### src/rtl/dso_cap_ctrl.sv
// rtl/dso_cap_ctrl.sv - capture sequencer for a sampled acquisition buffer
//
// Ports:
//   clk, nrst              sample-domain clock, asynchronous active-low reset
//   smp_en                 one sample valid this cycle
//   arm, abort, force_trig capture control (abort has priority over arm)
//   pre_len, post_len      sample counts before / after the trigger sample
//   trig_pluse             one-cycle trigger event from the trigger block
//   trig_clr               holds the trigger block cleared outside WAIT/POST
//   wr_en, wr_addr         buffer write strobe and address of this write
//   trig_addr              buffer address of the trigger sample
//   busy, done, state      status and raw FSM state code
module dso_cap_ctrl (
    input  logic        clk,
    input  logic        nrst,
    input  logic        smp_en,
    input  logic        arm,
    input  logic        abort,
    input  logic        force_trig,
    input  logic [11:0] pre_len,
    input  logic [11:0] post_len,
    input  logic        trig_pluse,
    output logic        trig_clr,
    output logic        wr_en,
    output logic [11:0] wr_addr,
    output logic [11:0] trig_addr,
    output logic        busy,
    output logic        done,
    output logic [2:0]  state
);

    typedef enum logic [2:0] {
        S_IDLE = 3'd0,
        S_PRE  = 3'd1,
        S_WAIT = 3'd2,
        S_POST = 3'd3,
        S_DONE = 3'd4
    } state_t;

    state_t      st;
    logic [11:0] pre_lat;
    logic [11:0] post_lat;
    // Shared sample counter: counts PRE writes, then is cleared on trigger
    // and reused for POST writes.
    logic [11:0] cnt;

    assign state    = st;
    assign busy     = (st == S_PRE) || (st == S_WAIT) || (st == S_POST);
    assign done     = (st == S_DONE);
    assign trig_clr = !((st == S_WAIT) || (st == S_POST));
    assign wr_en    = smp_en && busy;

    always_ff @(posedge clk or negedge nrst) begin
        if (!nrst) begin
            st        <= S_IDLE;
            wr_addr   <= 12'd0;
            trig_addr <= 12'd0;
            cnt       <= 12'd0;
            pre_lat   <= 12'd0;
            post_lat  <= 12'd0;
        end else if (abort) begin
            // Pointers deliberately hold so software can inspect them.
            st <= S_IDLE;
        end else if (arm) begin
            st       <= S_PRE;
            wr_addr  <= 12'd0;
            cnt      <= 12'd0;
            pre_lat  <= pre_len;
            post_lat <= post_len;
        end else begin
            // Free-running circular pointer; overrun is not policed.
            if (wr_en) begin
                wr_addr <= wr_addr + 12'd1;
            end
            case (st)
                S_PRE: begin
                    if (pre_lat == 12'd0) begin
                        st <= S_WAIT;
                    end else if (wr_en) begin
                        cnt <= cnt + 12'd1;
                        if (cnt + 12'd1 == pre_lat) begin
                            st <= S_WAIT;
                        end
                    end
                end
                S_WAIT: begin
                    // The write in this cycle is the trigger sample and is
                    // not counted toward post_len.
                    if (trig_pluse || force_trig) begin
                        trig_addr <= wr_addr;
                        cnt       <= 12'd0;
                        st        <= S_POST;
                    end
                end
                S_POST: begin
                    if (post_lat == 12'd0) begin
                        st <= S_DONE;
                    end else if (wr_en) begin
                        cnt <= cnt + 12'd1;
                        if (cnt + 12'd1 == post_lat) begin
                            st <= S_DONE;
                        end
                    end
                end
                S_DONE: begin
                    st <= S_DONE;
                end
                default: begin
                    st <= S_IDLE;
                end
            endcase
        end
    end

endmodule

### config.mk
export PLATFORM = asap7
export DESIGN_NAME = dso_cap_ctrl
export DESIGN_NICKNAME = d
export VERILOG_FILES = /design/src/rtl/dso_cap_ctrl.sv
export SDC_FILE = /design/constraint.sdc
export NUM_CORES = 1
export LEC_CHECK = 0
export ABC_CLOCK_PERIOD_IN_PS = 515
export BUFFER_PORTS_ARGS = -buffer_cell BUFx4_ASAP7_75t_R
export CAP_MARGIN = 30
export CORE_MARGIN = 2
export CORE_UTILIZATION = 30
export CORNER = WC
export DETAILED_ROUTE_END_ITERATION = 12
export GPL_TIMING_DRIVEN = 0
export MAX_ROUTING_LAYER = M5
export SETUP_SLACK_MARGIN = 30.0
export SLEW_MARGIN = 25
export SYNTH_ARGS = -nofsm -noshare
export SYNTH_HDL_FRONTEND = slang
export SYNTH_SLANG_ARGS = --single-unit
### constraint.sdc
# times in ps, capacitances in fF
create_clock -name clk -period 515 [get_ports clk]
set_clock_uncertainty 5 [all_clocks]
set_input_delay 25.75 -clock clk [delete_from_list [all_inputs] [get_ports clk]]
set_output_delay 25.75 -clock clk [all_outputs]
set_load 10 [all_outputs]
==> results of run 1 <==
-- final cells by class --
| class | count | area (sq um) | area share |
|---|---|---|---|
| buffer | 23 | 2.260 | 0.02908 |
| tap | 98 | 2.858 | 0.03677 |
| clock inverter | 6 | 1.035 | 0.01332 |
| timing repair buffer | 152 | 13.47 | 0.1734 |
| inverter | 50 | 2.245 | 0.02889 |
| sequential | 63 | 23.88 | 0.3073 |
| clock buffer | 10 | 1.123 | 0.01445 |
| multi-input combinational | 262 | 28.08 | 0.3614 |
| tie | 63 | 2.756 | 0.03546 |
-- worst register-to-register path, delay by kind of cell, from the launching register on --
kind | cells | stage delay (ps)
compound gates | 2 | 83
xor+xnor | 2 | 87
buf+inv | 3 | 99
flops | 1 | 98
simple gates | 3 | 179
-- cells in the mapped netlist --
cell type     n
NOR2x1       24
AND2x4        1
BUFx6f        2
AO21x1       43
DFFASRHQNx1  63
INVx1        49
OA222x2       1
NAND2x1      34
AO32x1        4
INVx2         1
OA211x2       5
BUFx4         1
AND4x1        8
OAI22x1       4
OR5x1         3
AO21x2        1
XNOR2x2      25
NOR3x1        4
AND4x2        1
NAND2x2       1
OAI21x1       7
TIEHIx1       1
OR2x2         7
AND5x2        1
AO221x1       2
AND2x2       12
AND5x1        6
AOI221x1      1
AND3x1       20
XNOR2x1       2
OA21x2       20
BUFx3         5
BUFx4f        1
OR3x1        13
XOR2x2        5
AOI21x1       1
BUFx2        14
OR4x1         6
-- per-layer routing --
layer | global-route usage | vias to the layer above | wire (microns)
M5 | 0.01269 | 0 | 30
M4 | 0.02097 | 24 | 138
M6 | - | 0 | 0
M2 | 0.1278 | 2477 | 565
M1 | - | 1721 | -
M7 | - | - | 0
M3 | 0.1047 | 225 | 628
-- where the power goes --
group	internal, W	switching (W)
logic	0.0000774	0.0000957
registers	0.000109	0.0000123
clock network	0.0000371	0.0000503
-- how the worst min path moves through the flow --
stage | endpoint | slack, ps | cells past startpoint
2_1_floorplan | cnt[0] | -7 | 0
3_3_place_gp | pre_lat[11] | 69 | 2
3_5_place_dp | pre_lat[2] | 69 | 2
4_1_cts | state[0] | 6 | 4
5_1_grt | post_lat[9] | 3 | 4
6_report | post_lat[8] | 5 | 3
-- cells by family (layout without fill, tap and decap cells) --
kind of cell	after synthesis	after routing	synth area share
other cells	1	63	0.0007833
flops	63	63	0.4277
simple gates	141	141	0.2407
buf+inv	73	241	0.07467
compound gates	89	89	0.1637
xor+xnor	32	32	0.09243
-- sequential cells by signal, indices dropped and copies added, names as in the netlist --
| name | flops |
|---|---|
| pre_lat | 12 |
| cnt | 12 |
| state | 3 |
| wr_addr | 12 |
| trig_addr | 12 |
| post_lat | 12 |
-- repair_timing --
item                                    in CTS  in global routing
setup buffers                               38                  8
hold endpoints to repair                    87                  0
endpoints found under the setup margin      21                 17
gates cloned                                 0                  0
resized for setup                           11                 10
hold buffers                                45                  0
pin swaps                                   18                 17
-- per-stage QoR --
stage                       util  cells  worst slack [ps]  hold slack [ps]
after detailed placement  0.3782    620            -91.97            69.34
after CTS                 0.4277    719            -61.88            6.215
after global placement    0.3782    620            -93.10            69.00
after floorplan                -    461            -55.13           -7.498
final                     0.4334    727            -64.06            5.291
after global routing      0.4334    727            -71.37            3.419
==> qor.yml, run 1 <==
outcome: "finished with violations"
violations: "negative setup slack"
path_buf_inv: 3
rsz0062_at_grt: "true"
synth_top_area_share: 0.4277
worstSetupEndpoint: "state[2]"
post-route-drc-count: 0
vdd.ir_drop.worst_uv: 1621
critPathCaptureType: "flop"
cp-startpoint: "cnt[1]"
path_cells: "BUFx6f, OR4x1, BUFx3, XNOR2x2, XNOR2x2, AND4x1, AND5x1, AO21x1, OA211x2, BUFx3"
nNetsFinal: 655
die_area_sq_um: 311.3
grt_usage: 0.07102
rrSetupSlack_ps: -64
period_minus_slack_ps: 579.1
row_count: 49
cts_buffers: 9
vias_per_cell: 6.117
rr_worst_depth: 10
postRouteWirelength_microns: 1361
ant_nets: 0
synth_seq_cells: 63
dr.pass1.iters: 3
avgSynthCellArea_sq_um: 0.1400
die_height_microns: 17.64
finalPower_w: 0.0003831
clkSinkCount: 63
netlist_area_sq_um: 55.84
max_freq_mhz: 1727
htreeDepth: 3
diodes: 0
drtIter0Drc: 100
worstReg2RegEnd: "state[2]"
setup_viol: 7
power_leakage_nw: 882.0
setup_slack_ps: -64.06
slowest_stage: "DFFASRHQNx1"
tritoncts: "done"
grt_pass1_wl_microns: 2148
dp_hpwl_microns: 980
start_util: 0.3114
final_cell_mix: "BUFx2 (92), BUFx4 (70), DFFASRHQNx1 (63), TIEHIx1 (63), INVx1 (47)"
vias: 4447
cap_violations: 0
hold_class: "input pin to async pin"
die-width_microns: 17.64
yosys-top-cells-area: "DFFASRHQNx1 (43%), XNOR2x2 (7.2%), AO21x1 (6.7%)"
yosysUniqueCellTypes: 38
start_kind: "flop"
cts-root-buf: "BUFx4"
critical_path_class: "flop to flop"
crit_family: "simple AND/OR/NAND/NOR gates"
fin_area_sq_um: 77.71
io_pins: 62
clkLatencyLatePin_ps: 95
post-route-period-util: 1.124
max_stage_delay_ps: 98
place_congestion: 0.6106
synth_warnings: 1
n_fill_cell: 908
hold_viol_final: 0
synth_area_leader_cell: "DFFASRHQNx1"
portBuffers: 61
slew_headroom: 0.3836
crit_required_ps: 577
fp.coreArea_sq_um: 179.3
place_area_sq_um: 67.83
clockBufferDepth: 2
mostFrequentLayoutCell: "BUFx2"
power_density_nw_per_um2: 4930
fin_setup_tns_ps: -207.0
clk_pin_slew_ps: 39
first_global_vias: 4147
arrival_ps: 641
path_depth: 10
r2r-start: "cnt[1]"
synthToLayoutAreaGrowth_pct: 39.17
netlist_instances: 399
slew_viol_final: 0
wl_per_cell_microns: 1.872
tightest_slew_ps: 197.2
path_max_fanout: 4
grt_max_degree: 53
drive_gt1_frac: 0.4420
ys_seq_area_frac: 0.4277
grt_overflow: 0
Power figures use the tool's default switching activity.
==> inputs of run 2 (changes only) <==
--- a/config.mk
+++ b/config.mk
@@ -15,6 +15,7 @@
 export GPL_TIMING_DRIVEN = 0
 export MAX_ROUTING_LAYER = M5
 export SETUP_SLACK_MARGIN = 30.0
+export SKIP_CTS_REPAIR_TIMING = 1
 export SLEW_MARGIN = 25
 export SYNTH_ARGS = -nofsm -noshare
 export SYNTH_HDL_FRONTEND = slang
==> constraint.sdc (replaced) <==
# times in ps, capacitances in fF
create_clock -name clk -period 515 [get_ports clk]
set_clock_uncertainty 5 [all_clocks]
set_input_delay 103 -clock clk [delete_from_list [all_inputs] [get_ports clk]]
set_output_delay 103 -clock clk [all_outputs]
set_load 10 [all_outputs]
==> run 2 against run 1 <==
The run still ends with negative setup slack unresolved; routed wire length shrank 2.9%; largest power group unchanged; hold slack improved by 4.9 ps; final cell count down 5.8%; critical endpoint is now state[1]; die area did not move; largest cell class unchanged.
==> qor.yml, run 2 (synthesized netlist as in run 1, its figures left out) <==
grt_max_degree: 64
ant_nets: 0
drive_gt1_frac: 0.4003
start_kind: "flop"
dr.pass1.iters: 3
outcome: "finished with violations"
rr_worst_depth: 10
wl_per_cell_microns: 1.928
die-width_microns: 17.64
die_height_microns: 17.64
crit_required_ps: 574
arrival_ps: 650
setup_slack_ps: -75.64
tightest_slew_ps: 112.8
wl_m4_microns: 137
synthToLayoutAreaGrowth_pct: 33.87
postRouteWirelength_microns: 1321
grt_pass1_wl_microns: 2010
row_count: 49
cts-root-buf: "BUFx4"
final_util: 0.4169
m2_length_microns: 550
slew_headroom: 0.6474
violations: "negative setup slack"
rsz0062_at_grt: "true"
wl_m3_microns: 597
max_freq_mhz: 1693
r2r-start: "cnt[0]"
vias: 4167
post-route-period-util: 1.147
clk_pin_slew_ps: 38
hold_viol_final: 0
dp_hpwl_microns: 980
multi_input_area_sq_um: 28.07
critPathCaptureType: "flop"
post-route-drc-count: 0
slew_viol_final: 0
portBuffers: 61
grt_overflow: 0
start_util: 0.3114
hold_class: "input pin to async pin"
worstReg2RegEnd: "state[1]"
place_congestion: 0.6106
clkSinkCount: 63
clkLatencyLatePin_ps: 94
setup_viol: 11
cts_buffers: 9
period_minus_slack_ps: 590.6
rrSetupSlack_ps: -76
io_pins: 62
power_leakage_nw: 842.8
drtIter0Drc: 71
fp.coreArea_sq_um: 179.3
power_density_nw_per_um2: 5099
path_max_fanout: 5
pre_cts_ws_ps: -91.97
vdd.ir_drop.worst_uv: 1610
htreeDepth: 3
vias_per_cell: 6.083
mostFrequentLayoutCell: "BUFx4"
grt_usage: 0.06690
first_global_vias: 3706
seqCellArea_sq_um: 23.88
diodes: 0
final_cell_mix: "BUFx4 (68), DFFASRHQNx1 (63), TIEHIx1 (63), BUFx2 (48), INVx1 (47)"
clockBufferDepth: 2
die_area_sq_um: 311.3
critical_path_class: "flop to flop"
nNetsFinal: 613
cap_violations: 0
n_fill_cell: 914
tritoncts: "done"
run 2: final cells by class:
class,instances,share of cell area
inverters,50,0.03004
clock inverters,6,0.01385
plain buffers,23,0.02965
multi-input cells,262,0.3755
repair buffers,110,0.1414
flip-flops and latches,63,0.3195
well taps,98,0.03823
tie cells,63,0.03686
clock buffers,10,0.01502
run 2: worst max-delay path by stage:
stage / cells past startpoint / startpoint / endpoint / slack, ps
finish: 10 / cnt[0] / state[1] / -76
CTS: 8 / post_lat[5] / cnt[6] / -97
global route: 9 / cnt[2] / state[1] / -84
floorplan: 10 / cnt[1] / state[1] / -55
detailed placement: 8 / pre_lat[10] / cnt[6] / -92
global placement: 8 / pre_lat[10] / cnt[6] / -93
run 2: power breakdown:
part	internal [W]	leakage [nW]	switching, W
clock network	0.0000371	29.4	0.0000502
logic	0.0000763	680	0.0000935
registers	0.000109	134	0.0000138
total	0.000223	843	0.000158
run 2: per-stage QoR:
stage                     TNS (ps)  hold slack (ps)  cells  total power, W  instance area, sq um
after floorplan             -419.5            69.75    461       0.0002447                 58.74
after global placement       -1126            100.0    620       0.0002828                 67.83
after detailed placement     -1144            100.4    620       0.0002839                 67.83
after CTS                    -1215            37.92    636       0.0003710                 69.98
after global routing        -518.7            3.233    685       0.0003954                 74.75
final                       -364.8            10.20    685       0.0003811                 74.75
run 2: per-layer routing:
layer	vias up	track usage	share of wire
M7	-	-	0
M6	0	-	0
M5	0	0.01400	0.027
M4	26	0.02288	0.10
M3	207	0.09287	0.45
M2	2295	0.1227	0.42
M1	1639	-	-
run 2: worst max-delay path, cell delays in order (launching register included):
cell         delay, ps
DFFASRHQNx1         98
BUFx6f              37
OR4x1               80
BUFx6f              39
OR4x1               79
XNOR2x1             41
OA21x2              29
AND5x1              32
AO21x1              40
OA211x2             59
OAI22x1             21
